[src/rtl/sub_serial_if.sv]
// Handshake and operand/result bundle for the bit-serial subtractor.
interface sub_serial_if #(
  parameter int WIDTH = 4
);
  logic             start;
  logic [WIDTH-1:0] a;
  logic [WIDTH-1:0] b;
  logic             borrow_in;
  logic             busy;
  logic             done;
  logic [WIDTH-1:0] out;
  logic             borrow_out;
  logic             overflow;
  logic             zero;

  modport master (
    output start, a, b, borrow_in,
    input  busy, done, out, borrow_out, overflow, zero
  );

  modport slave (
    input  start, a, b, borrow_in,
    output busy, done, out, borrow_out, overflow, zero
  );
endinterface

[src/rtl/sub_serial.sv]
// Bit-serial subtractor: out = a - b - borrow_in, one full-subtractor cell
// plus a borrow flip-flop, LSB first over WIDTH cycles.
module sub_serial #(
  parameter int WIDTH = 4
) (
  input  logic         clk,
  input  logic         rst_n,
  sub_serial_if.slave  bus
);

  localparam int CW = $clog2(WIDTH) + 1;
  localparam logic [CW-1:0] LAST = CW'(WIDTH - 1);

  typedef enum logic [1:0] {IDLE, SHIFT, DONE} state_t;

  state_t           state, state_next;
  logic [WIDTH-1:0] a_sr, b_sr, res_sr;
  logic [CW-1:0]    count;
  logic             br;
  logic [WIDTH-1:0] out_q;
  logic             borrow_q, overflow_q, zero_q;

  logic             ai, bi, d, br_next, last_bit;
  logic [WIDTH-1:0] res_next;

  // Full-subtractor cell on the current LSBs.
  always_comb begin
    ai       = a_sr[0];
    bi       = b_sr[0];
    d        = ai ^ bi ^ br;
    br_next  = (~ai & bi) | (~(ai ^ bi) & br);
    res_next = {d, res_sr[WIDTH-1:1]};
    last_bit = (state == SHIFT) && (count == LAST);
  end

  always_ff @(posedge clk or negedge rst_n) begin
    if (!rst_n) state <= IDLE;
    else        state <= state_next;
  end

  always_comb begin
    state_next = state;
    case (state)
      IDLE:    if (bus.start) state_next = SHIFT;
      SHIFT:   if (count == LAST) state_next = DONE;
      DONE:    state_next = IDLE;
      default: state_next = IDLE;
    endcase
  end

  always_ff @(posedge clk or negedge rst_n) begin
    if (!rst_n) begin
      a_sr       <= '0;
      b_sr       <= '0;
      res_sr     <= '0;
      count      <= '0;
      br         <= 1'b0;
      out_q      <= '0;
      borrow_q   <= 1'b0;
      overflow_q <= 1'b0;
      zero_q     <= 1'b0;
    end else begin
      case (state)
        IDLE: begin
          if (bus.start) begin
            a_sr  <= bus.a;
            b_sr  <= bus.b;
            br    <= bus.borrow_in;
            count <= '0;
          end
        end
        SHIFT: begin
          a_sr   <= a_sr >> 1;
          b_sr   <= b_sr >> 1;
          res_sr <= res_next;
          br     <= br_next;
          count  <= count + CW'(1);
          // On the MSB step, br is still the borrow into the MSB, so it
          // serves directly as the captured bm for the overflow flag.
          if (last_bit) begin
            out_q      <= res_next;
            borrow_q   <= br_next;
            overflow_q <= br ^ br_next;
            zero_q     <= (res_next == '0);
          end
        end
        default: ;
      endcase
    end
  end

  assign bus.busy       = (state == SHIFT);
  assign bus.done       = (state == DONE);
  assign bus.out        = out_q;
  assign bus.borrow_out = borrow_q;
  assign bus.overflow   = overflow_q;
  assign bus.zero       = zero_q;

endmodule
[src/flat_wrapper.sv]
// flat-port wrapper written by rule: the top's interface ports become plain ports
module sub_serial_flat 
#(
  parameter int WIDTH = 4
)
  (clk, rst_n, bus_start, bus_a, bus_b, bus_borrow_in, bus_busy, bus_done, bus_out, bus_borrow_out, bus_overflow, bus_zero);
  sub_serial_if #(.WIDTH(WIDTH)) bus_i ();
  input  logic clk;
  input  logic rst_n;
  input wire logic [$bits(bus_i.start)-1:0] bus_start;
  input wire logic [$bits(bus_i.a)-1:0] bus_a;
  input wire logic [$bits(bus_i.b)-1:0] bus_b;
  input wire logic [$bits(bus_i.borrow_in)-1:0] bus_borrow_in;
  output wire logic [$bits(bus_i.busy)-1:0] bus_busy;
  output wire logic [$bits(bus_i.done)-1:0] bus_done;
  output wire logic [$bits(bus_i.out)-1:0] bus_out;
  output wire logic [$bits(bus_i.borrow_out)-1:0] bus_borrow_out;
  output wire logic [$bits(bus_i.overflow)-1:0] bus_overflow;
  output wire logic [$bits(bus_i.zero)-1:0] bus_zero;
  assign bus_i.start = bus_start;
  assign bus_i.a = bus_a;
  assign bus_i.b = bus_b;
  assign bus_i.borrow_in = bus_borrow_in;
  assign bus_busy = bus_i.busy;
  assign bus_done = bus_i.done;
  assign bus_out = bus_i.out;
  assign bus_borrow_out = bus_i.borrow_out;
  assign bus_overflow = bus_i.overflow;
  assign bus_zero = bus_i.zero;
  sub_serial #(.WIDTH(WIDTH)) u_core (.clk(clk), .rst_n(rst_n), .bus(bus_i));
endmodule
[config.mk]
export PLATFORM = ihp-sg13g2
export DESIGN_NAME = sub_serial_flat
export DESIGN_NICKNAME = d
export VERILOG_FILES = /design/src/rtl/sub_serial_if.sv /design/src/rtl/sub_serial.sv /design/src/flat_wrapper.sv
export SDC_FILE = /design/constraint.sdc
export NUM_CORES = 1
export LEC_CHECK = 0
export ABC_AREA = 1
export BUFFER_PORTS_ARGS = -buffer_cell sg13g2_buf_2
export CORE_MARGIN = 17
export CORE_UTILIZATION = 50
export DETAILED_ROUTE_END_ITERATION = 8
export HOLD_SLACK_MARGIN = 0.1
export PLACE_DENSITY = 0.75
export REMOVE_ABC_BUFFERS = 1
export SLEW_MARGIN = 10
export SYNTH_ARGS = -nofsm -noshare
export SYNTH_HDL_FRONTEND = slang
export SYNTH_SLANG_ARGS = --single-unit
[constraint.sdc]
create_clock -name clk -period 0.9 [get_ports clk]
set_input_delay 0.045 -clock clk [delete_from_list [all_inputs] [get_ports clk]]
set_output_delay 0.045 -clock clk [all_outputs]
set_load 0.02 [all_outputs]
Yosys cells after proc, flatten, opt, wreduce, memory -nomap -nowiden
Index checks and enable logic that the tools add are counted. W data, S select, Z words.

Muxes and demuxes: 11. Reductions and logical operators: 7. Equal/unequal tests: 5. Bitwise operators: 8. Add/subtract/negate cells: 1.

Operator list (number): $pmux W4 S2 (2); $mux W4 (2); $pmux W3 S2 (1); $reduce_and A2 Y1 (3); $logic_not A4 Y1 (1); $mux W2 (2); $pmux W2 S2 (1); $add A3 B1 Y3 const B (1); $eq A3 B2 Y1 const B (1); $mux W3 (1); $xor A1 B1 Y1 (3); $and A1 B1 Y1 (2); $eq A2 B1 Y1 const B (1); $eq A2 B2 Y1 const B (1); $logic_not A2 Y1 (1); $ne A2 B1 Y1 const B (1); $ne A2 B2 Y1 const B (1); $not A1 Y1 (2); $pmux W1 S2 (1); $reduce_bool A2 Y1 (1); $logic_and A1 B1 Y1 (1); $mux W1 (1); $or A1 B1 Y1 (1).

Logic and storage cells: 42. Bits in registers: 25. Output and inout bits: 9.

Longest topological paths before layout
Gate-level depths: netlist of the first run.

Depth after elaboration: 5. Mapped depth: 7.

Least setup slack after synthesis of the first run
No wires, ideal clock.

Path kind: register to register. From: register u_core.count[0]. To: register u_core.borrow_q (netlist: u_core.bus.borrow_out). Clock period less this slack: 747 ps. Stages on the path, launching flop included: 6. Setup slack: 153 ps. Buffers on the path: 1. Arrival time: 628 ps. Path through: dfrbpq_1 -> nand2_1 -> nor2b_2 -> nand2_2 -> buf_4 -> mux2_1.

Cells in the longest elaborated chain, start to end: 3.

Ends and longest elaborated chain: from (decl) (line sub_serial.sv:18) `logic [CW-1:0] count;`; from (signal assigned) (line sub_serial.sv:77) `count <= count + CW'(1);`; $eq A3 B2 Y1 (line sub_serial.sv:33) `last_bit = (state == SHIFT) && (count == LAST);`; $logic_and A1 B1 Y1 (line sub_serial.sv:33); $reduce_and A2 Y1 (no source line); to (signal assigned) (line sub_serial.sv:82) `borrow_q <= br_next;`; to (decl) (line sub_serial.sv:21) `logic borrow_q, overflow_q, zero_q;`.

Every way passes these cells. A chain may end at the register's enable or synchronous reset.

Worst setup path in the final report of the first run
From: register u_core.count[0]. To: register u_core.zero_q (netlist: u_core.bus.zero).

Cells in the longest elaborated chain, start to end: 3.

Ends and longest elaborated chain: $eq A3 B2 Y1 (line sub_serial.sv:33); $logic_and A1 B1 Y1 (line sub_serial.sv:33); $reduce_and A2 Y1 (no source line); to (signal assigned) (line sub_serial.sv:84) `zero_q <= (res_next == '0);`; to (decl) (line sub_serial.sv:21).

Every way passes these cells.

==> results.yml, run 1 <==
global_route:
  grt_pass1_vias: 912
  antenna_found_initial: 0
  overflow: 0
  grt_pass1_wl_mm: 5.774
  grt_max_degree: 9
  gr-usage-all-layers: 0.05795
power:
  p_leak_nw: 98.38
  vdd_drop_max_v: 0.01392
  p_sw_mw: 1.204
  pwr-share-comb: 0.344
  p_per_area_nw_per_um2: 1661
  clkPwrFrac: 0.077
  switching_share: 0.2978
  sequentialPowerShare: 0.579
  internal_power_mw: 2.838
detailed_routing:
  drt_iter0_markers: 66
  wirelength_metal2_mm: 2.052
  wl_per_cell_um: 21.40
  wl_metal3_mm: 1.318
  antenna_left: 0
  wl_metal4_um: 94
  drcViolationCount: 0
  first_pass_iters: 4
  routed_wl_mm: 3.466
  vias_per_cell: 5.525
  vias: 895
die:
  num_rows: 16
  die_x_um: 96.60
  die-area_um2: 9332
  num_tap_cells: 0
  start_util: 0.5233
  dieHeight_um: 96.60
  core_um2: 3745
  io_pins: 21
synth:
  synth-main-ff-cell: "dfrbpq_1"
  synth_top_area_frac: 0.6001
  ys_ff_latch: 24
  syn_inst: 119
  synth_area_leaders: "dfrbpq_1 (60%), nand2_1 (8.1%), o21ai_1 (7.4%)"
  avgSynthCellArea_um2: 16.47
  yosysTopAreaCell: "dfrbpq_1"
  syn-cell-area_um2: 1960
  ys_types: 21
  yosysSeqAreaShare: 0.6001
  synth.most_common_cell: "dfrbpq_1"
  ys_warn_count: 1
  synthTopCellsByCount: "dfrbpq_1 (24), nand2_1 (22), o21ai_1 (16)"
clock_tree:
  clock_sinks: 24
  cts_tree: "built"
  cts_buffers: 5
  root_buffer: "buf_2"
  cts_buffer_depth: 2
  htree_levels: 2
  clock_latency_ns: 0.19
  path_clk_slew_ns: 0.07
cells_and_area:
  diodes: 0
  drive_gt1_frac: 0.2346
  finalNetCount: 176
  syn_to_final_growth_pct: 24.17
  final_cell_area_um2: 2433
critical_path:
  worstPathCellList: "nand2_1 -> nor2b_2 -> nand2_2 -> buf_2 -> nand2_1 -> nand2_1"
  path_class: "reg -> reg"
  worstPathArrival_ns: 0.92
  start_kind: "flip-flop"
  crit_path_end_kind: "flip-flop"
  crit_fanout: 7
  crit_top_cell: "nand2_1"
  cpMaxStageDelayCell: "dfrbpq_2"
  slowest_delay_ns: 0.21
  cp_data_required_time_ns: 0.98
sta:
  relSlewSlack: 0.9161
  min_period_over_period: 0.9342
  hold_slack_ns: 0.1103
  tns_ns: 0
  hold_viol: 0
  setup_viol: 0
  worst_slack_ns: 0.05922
  clock.fmax_mhz: 1189
  skew_ns: 0.006027
  tightest_slew_ns: 0.2103
  maxSlewViolCount: 0
  period_needed_ns: 0.8408
  drv_fanout: 0
flow_run:
  maxCapViolCount: 0
placed_design:
  dp_slack_ns: 0.03039
  port_buffers: 20
  dpl.hpwl_mm: 2.595
  place.gp.congestion: 0.4647
  dpl_cell_area_um2: 2186
hold_path:
  min_path_type: "in -> reg"
outcome:
  outcome: "complete, no violations"
cell families after synthesis:
logic type	Yosys count	share of synthesized area
buffers and inverters	21	0.07038
AND/OR/NAND/NOR	46	0.1871
XOR/XNOR	1	0.007408
AO/OA/AOI/OAI	26	0.1258
multiplexers	1	0.009260
flip-flops	24	0.6001
state kept, by name, indices dropped and copies added (netlist names), 2 cells and up:
register / flops
u_core.bus.out: 4
u_core.b_sr: 4
u_core.res_sr: 3
u_core.count: 3
u_core.a_sr: 4
u_core.state: 2
power groups by stage:
stage / clock, mW / sequential, mW / combinational, mW
2_1_floorplan: 0 / 2.40 / 0.755
3_3_place_gp: 0 / 2.34 / 1.24
3_5_place_dp: 0 / 2.36 / 1.27
4_1_cts: 0.323 / 2.34 / 1.31
5_1_grt: 0.361 / 2.38 / 1.58
6_report: 0.312 / 2.34 / 1.39
final cells by class:
cell class                 count  area, um2
multi-input combinational     74      645.9
inverter                      18      110.7
timing repair buffer          41      451.8
fill                         184       1312
clock buffer                   5      45.36
sequential                    24       1179
what timing repair did:
| item | CTS | global route |
|---|---|---|
| setup buffers | 0 | 1 |
| hold buffers | 9 | 1 |
| gates resized for setup | 0 | 7 |
| setup endpoints to repair | 0 | 9 |
| endpoints found under the hold margin | 13 | 1 |
per-stage QoR:
| step | cells | utilization | total power [mW] |
|---|---|---|---|
| 2_1_floorplan | 116 | - | 3.153 |
| 5_1_grt | 162 | 0.6497 | 4.319 |
| 3_5_place_dp | 146 | 0.5838 | 3.639 |
| 3_3_place_gp | 146 | 0.5838 | 3.579 |
| 4_1_cts | 160 | 0.6352 | 3.965 |
| 6_report | 162 | 0.6497 | 4.042 |
routing by layer:
metal   track usage  vias up  share of wire
Metal1            -      488              -
Metal2       0.1621      385           0.59
Metal3      0.08080       22           0.38
Metal4            0        0          0.027
Metal5            0        -              0
final timing paths:
kind                       depth (start not counted)  slack (ns)                 to            start
hold reg to reg                                    2        0.29    u_core.count[1]  u_core.count[1]
max in group asynchronous                          3        0.17    u_core.count[1]            rst_n
min in group asynchronous                          2        0.45  u_core.bus.out[3]            rst_n
setup reg to reg                                   6        0.06    u_core.bus.zero  u_core.count[0]
setup / recovery                                   6        0.06    u_core.bus.zero  u_core.count[0]
hold / removal                                     3        0.11    u_core.state[0]        bus_start
placed cells by master (no fill, tap or decap):
| master | n |
|---|---|
| buf_1 | 7 |
| nand2_1 | 22 |
| a22oi_1 | 6 |
| mux2_1 | 1 |
| inv_1 | 15 |
| nand2b_1 | 1 |
| nor2_1 | 13 |
| xor2_1 | 1 |
| nand3b_1 | 1 |
| dfrbpq_2 | 2 |
| dfrbpq_1 | 22 |
| nand2_2 | 3 |
| nand3_1 | 1 |
| inv_2 | 1 |
| nor2b_2 | 1 |
| nor3_1 | 3 |
| buf_8 | 1 |
| buf_4 | 1 |
| buf_2 | 27 |
| nor2b_1 | 1 |
| dlygate4sd3_1 | 10 |
| o21ai_1 | 16 |
| a21oi_1 | 4 |
| inv_4 | 2 |
worst max-delay path, delay by kind of cell (launching register included):
| kind | cells | cell delay, ns |
|---|---|---|
| buf+inv | 1 | 0.13 |
| flops | 1 | 0.21 |
| simple gates | 5 | 0.38 |
Power figures use the tool's default switching activity.
==> inputs of run 2 (changes only) <==
CAP_MARGIN = 20   (was not set)
CTS_BUF_LIST = sg13g2_buf_16   (was not set)
SETUP_SLACK_MARGIN = 0.5   (was not set)
==> results.yml, run 2 (synthesis results as in run 1) <==
sta:
  tightest_slew_ns: 0.1574
  clock.fmax_mhz: 1164
  relSlewSlack: 0.9372
  setup_viol: 0
  tns_ns: 0
  hold_slack_ns: 0.09137
  min_period_over_period: 0.9543
  skew_ns: 0.0003878
  worst_slack_ns: 0.04115
  rsz0062_at_grt: "yes"
  drv_fanout: 0
  hold_viol: 0
  period_needed_ns: 0.8589
  maxSlewViolCount: 0
power:
  vdd_drop_max_v: 0.009865
  p_total_mw: 5.531
  p_leak_nw: 89.21
  p_per_area_nw_per_um2: 1978
detailed_routing:
  vias_per_cell: 5.836
  wl_per_cell_um: 23.46
  drt_iter0_markers: 74
  wirelength_metal2_mm: 2.256
  vias: 998
  first_pass_iters: 4
  drcViolationCount: 0
  wl_metal3_mm: 1.545
  antenna_left: 0
  wl_metal4_um: 208
  routed_wl_mm: 4.011
critical_path:
  path_class: "reg -> reg"
  cp_data_required_time_ns: 0.91
  start_kind: "flip-flop"
  worstPathArrival_ns: 0.87
  crit_fanout: 7
  crit_path_end_kind: "flip-flop"
die:
  die_x_um: 96.60
  io_pins: 21
  num_tap_cells: 0
  core_um2: 3745
  num_rows: 16
  dieHeight_um: 96.60
  die-area_um2: 9332
  start_util: 0.5233
clock_tree:
  clock_sinks: 24
  cts_tree: "built"
  root_buffer: "buf_16"
  htree_levels: 2
  clock_latency_ns: 0.13
  cts_buffer_depth: 2
  cts_buffers: 5
  path_clk_slew_ns: 0.02
global_route:
  grt_use_metal2: 0.1750
  top_usage_layer: "Metal2"
  use_metal4: 0
  overflow: 0
  gr-usage-metal3: 0.08002
  gr-usage-all-layers: 0.06046
  antenna_found_initial: 0
  grt_pass1_vias: 945
  grt_pass1_wl_mm: 5.954
  grt_max_degree: 9
placed_design:
  dpl.hpwl_mm: 2.595
  dp_slack_ns: 0.03039
  port_buffers: 20
  dpl.cell_count: 146
  dpl_cell_area_um2: 2186
  place.gp.congestion: 0.4647
cells_and_area:
  fin_util: 0.7466
  fillers: 144
  final_cell_mix: "buf_2 (22), nand2_1 (18), buf_1 (18)"
  finalNetCount: 185
  syn_to_final_growth_pct: 42.69
  final_common_cell: "buf_2"
  multiInputGateArea_um2: 691.3
  final_cell_area_um2: 2796
  drive_gt1_frac: 0.3860
  final_cells: 171
  diodes: 0
  area.sequential_um2: 1196
outcome:
  outcome: "complete, no violations"
hold_path:
  min_path_type: "in -> reg"
flow_run:
  maxCapViolCount: 0
run 2: cell count changes in the layout (fill, tap and decap cells not counted), moves of 5 or more:
cell / delta
buf_16: +5
buf_8: +9
dfrbpq_2: +9
dlygate4sd3_1: -10
buf_2: -5
buf_1: +11
dfrbpq_1: -9
run 2: area by class of cell:
class,count,share of cell area
Clock buffer,5,0.08112
Inverter,18,0.04153
Multi-Input combinational cell,74,0.2472
Sequential cell,24,0.4276
Timing Repair Buffer,50,0.2025
run 2: worst paths after layout:
kind / start / end / slack, ns / cells past startpoint
max in group asynchronous: rst_n / u_core.a_sr[0] / 0.53 / 2
max: u_core.state[1] / u_core.bus.out[1] / 0.04 / 7
min in group asynchronous: rst_n / u_core.bus.out[3] / 0.16 / 1
max reg2reg: u_core.state[1] / u_core.bus.out[1] / 0.04 / 7
min: bus_b[3] / u_core.b_sr[3] / 0.09 / 3
min reg2reg: u_core.count[1] / u_core.count[1] / 0.30 / 2
run 2: repair_timing:
| action | in CTS | in global routing |
|---|---|---|
| pin swaps | 4 | 7 |
| hold endpoints to repair | 1 | 0 |
| resized for setup | 28 | 15 |
| setup endpoints to repair | 41 | 33 |
| setup buffers | 11 | 9 |
run 2: worst max-delay path: stages, from the launching register on:
cell and delay (ns):
dfrbpq_2 0.18, inv_4 0.03, nand2_2 0.10, inv_4 0.05, nand2_2 0.14, buf_8 0.13
nand2_1 0.05, o21ai_1 0.05
run 2: report_power, final:
group / total [mW] / switching (mW) / internal [mW]
Sequential: 2.44 / 0.233 / 2.21
Combinational: 1.98 / 1.01 / 0.970
Clock: 1.11 / 0.303 / 0.808
run 2: routing by layer:
layer	share of wire	vias up
Metal1	-	507
Metal2	0.56	455
Metal3	0.39	36
Metal4	0.052	0
Metal5	0	-
==> inputs of run 3 (changes only) <==
ABC_AREA = not set   (was 1)
PLACE_DENSITY = 0.74   (was 0.75)
==> results.yml, run 3 <==
placed_design:
  port_buffers: 20
  place.gp.congestion: 0.5062
  dp_slack_ns: 0.01183
  dpl.hpwl_mm: 2.323
  dpl.cell_count: 121
power:
  p_leak_nw: 95.40
  clkPwrFrac: 0.217
  p_per_area_nw_per_um2: 1890
  internal_power_mw: 3.914
  p_sw_mw: 1.224
  vdd_drop_max_v: 0.01345
  pwr-share-comb: 0.322
  switching_share: 0.2381
  sequentialPowerShare: 0.462
cells_and_area:
  finalNetCount: 154
  drive_gt1_frac: 0.4714
  diodes: 0
  final_common_cell: "buf_2"
  syn_to_final_growth_pct: 36.93
  final_cells: 140
  final_cell_mix: "buf_2 (20), buf_1 (14), dfrbpq_1 (12), dfrbpq_2 (12)"
sta:
  skew_ns: 0.0006928
  tightest_slew_ns: 0.1947
  period_needed_ns: 0.8536
  clock.fmax_mhz: 1172
  min_period_over_period: 0.9484
  tns_ns: 0
  maxSlewViolCount: 0
  setup_viol: 0
  rsz0062_at_grt: "yes"
  hold_viol: 0
  drv_fanout: 0
  worst_slack_ns: 0.04645
  hold_slack_ns: 0.1012
  relSlewSlack: 0.9223
die:
  die-area_um2: 9410
  num_rows: 16
  dieHeight_um: 97.01
  core_um2: 3774
  start_util: 0.5260
  io_pins: 21
  die_x_um: 97.01
  num_tap_cells: 0
detailed_routing:
  vias: 828
  vias_per_cell: 5.914
  wl_per_cell_um: 24.36
  drcViolationCount: 0
  wl_metal3_mm: 1.424
  wirelength_metal2_mm: 1.938
  first_pass_iters: 5
  antenna_left: 0
  dr.max_layer_used: "Metal4"
  routed_wl_mm: 3.411
  drt_iter0_markers: 58
  wl_metal4_um: 47
critical_path:
  worstPathArrival_ns: 0.84
  crit_path_end_kind: "flip-flop"
  slowest_delay_ns: 0.20
  worst-path-buf-inv: 3
  worstPathCellList: "buf_8 -> buf_2 -> buf_2 -> a22oi_1 -> o21ai_1"
  cp_data_required_time_ns: 0.89
  path_class: "reg -> reg"
  crit_fanout: 6
  cp_top_family: "buffers and inverters"
  start_kind: "flip-flop"
  cpMaxStageDelayCell: "dfrbpq_2"
  crit_top_cell: "buf_2"
global_route:
  gr-usage-all-layers: 0.05735
  grt_pass1_wl_mm: 5.637
  grt_pass1_vias: 898
  grt_max_degree: 9
  overflow: 0
  antenna_found_initial: 0
clock_tree:
  cts_buffers: 5
  path_clk_slew_ns: 0.02
  htree_levels: 2
  clock_sinks: 24
  cts_buffer_depth: 2
  cts_tree: "built"
  root_buffer: "buf_16"
  clock_latency_ns: 0.13
synth:
  syn-cell-area_um2: 1985
  synth_area_leaders: "dfrbpq_1 (59%), mux2_1 (9.1%), a22oi_1 (6.0%)"
  yosysSeqAreaShare: 0.5924
  synth-main-ff-cell: "dfrbpq_1"
  avgSynthCellArea_um2: 21.12
  ys_ff_latch: 24
  yosysTopAreaCell: "dfrbpq_1"
  synthTopCellsByCount: "dfrbpq_1 (24), a22oi_1 (11), o21ai_1 (11)"
  syn_inst: 94
  ys_warn_count: 1
  synth_top_area_frac: 0.5924
  synth.most_common_cell: "dfrbpq_1"
  ys_types: 22
outcome:
  outcome: "complete, no violations"
flow_run:
  maxCapViolCount: 0
hold_path:
  min_path_type: "in -> reg"
run 3: changes by cell type in the layout (fill, tap and decap cells not counted), sizes merged, moves of 4 or more:
cell and change:
nor2 -8, buf -5, a22oi +5, o21ai -5, inv -11, nand2 -16
mux2 +11, a21oi -4
run 3: kinds of logic (layout without fill, tap and decap cells):
family,Yosys count,after routing,share of synthesized area
flip-flops,24,24,0.5924
AND/OR/NAND/NOR,23,23,0.1051
AO/OA/AOI/OAI,22,22,0.1104
multiplexers,12,12,0.1115
buffers and inverters,11,57,0.06583
XOR/XNOR,2,2,0.01463
run 3: worst reg2reg max path: cells and delay by family (launching register included):
kind | cells | stage delay (ns)
flip-flops | 1 | 0.20
buffers and inverters | 3 | 0.26
AO/OA/AOI/OAI | 2 | 0.25
run 3: layer usage:
layer,up-vias,track usage
Metal1,438,-
Metal4,0,0
Metal3,16,0.08356
Metal5,-,0
Metal2,374,0.1556
run 3: final timing paths:
check                                     start               end  slack, ns  depth (start not counted)
worst max-delay path            u_core.state[0]    u_core.a_sr[2]       0.05                          5
worst min-delay path                   bus_b[3]    u_core.b_sr[3]       0.10                          3
worst max register to register  u_core.state[0]    u_core.a_sr[2]       0.05                          5
worst min register to register   u_core.b_sr[1]    u_core.b_sr[1]       0.29                          2
max in group asynchronous                 rst_n    u_core.a_sr[1]       0.53                          2
min in group asynchronous                 rst_n  u_core.res_sr[2]       0.11                          1
run 3: layout make-up:
type,instances,area [um2]
fill,152,1056
timing repair buffer,45,533.4
sequential,24,1198
multi-input combinational,59,711.2
clock buffer,5,226.8
inverter,7,48.99
run 3: repair_timing:
action	4_1_cts	5_1_grt
hold endpoints to repair	2	0
setup buffers	10	4
resized for setup	35	6
endpoints found under the setup margin	33	48
pin swaps	19	6
run 3: power by group through the flow:
stage | combinational (mW) | sequential [mW] | clock (mW)
CTS | 1.59 | 2.36 | 1.13
global placement | 1.14 | 2.28 | 0
detailed placement | 1.18 | 2.30 | 0
global route | 1.80 | 2.41 | 1.18
floorplan | 0.675 | 2.38 | 0
finish | 1.65 | 2.37 | 1.11
run 3: per-stage QoR:
stage | util | area, um2 | power [mW]
2_1_floorplan | - | 1900 | 3.053
3_3_place_gp | 0.5731 | 2163 | 3.425
6_report | 0.7202 | 2718 | 5.138
3_5_place_dp | 0.5731 | 2163 | 3.475
4_1_cts | 0.7053 | 2662 | 5.078
5_1_grt | 0.7202 | 2718 | 5.392
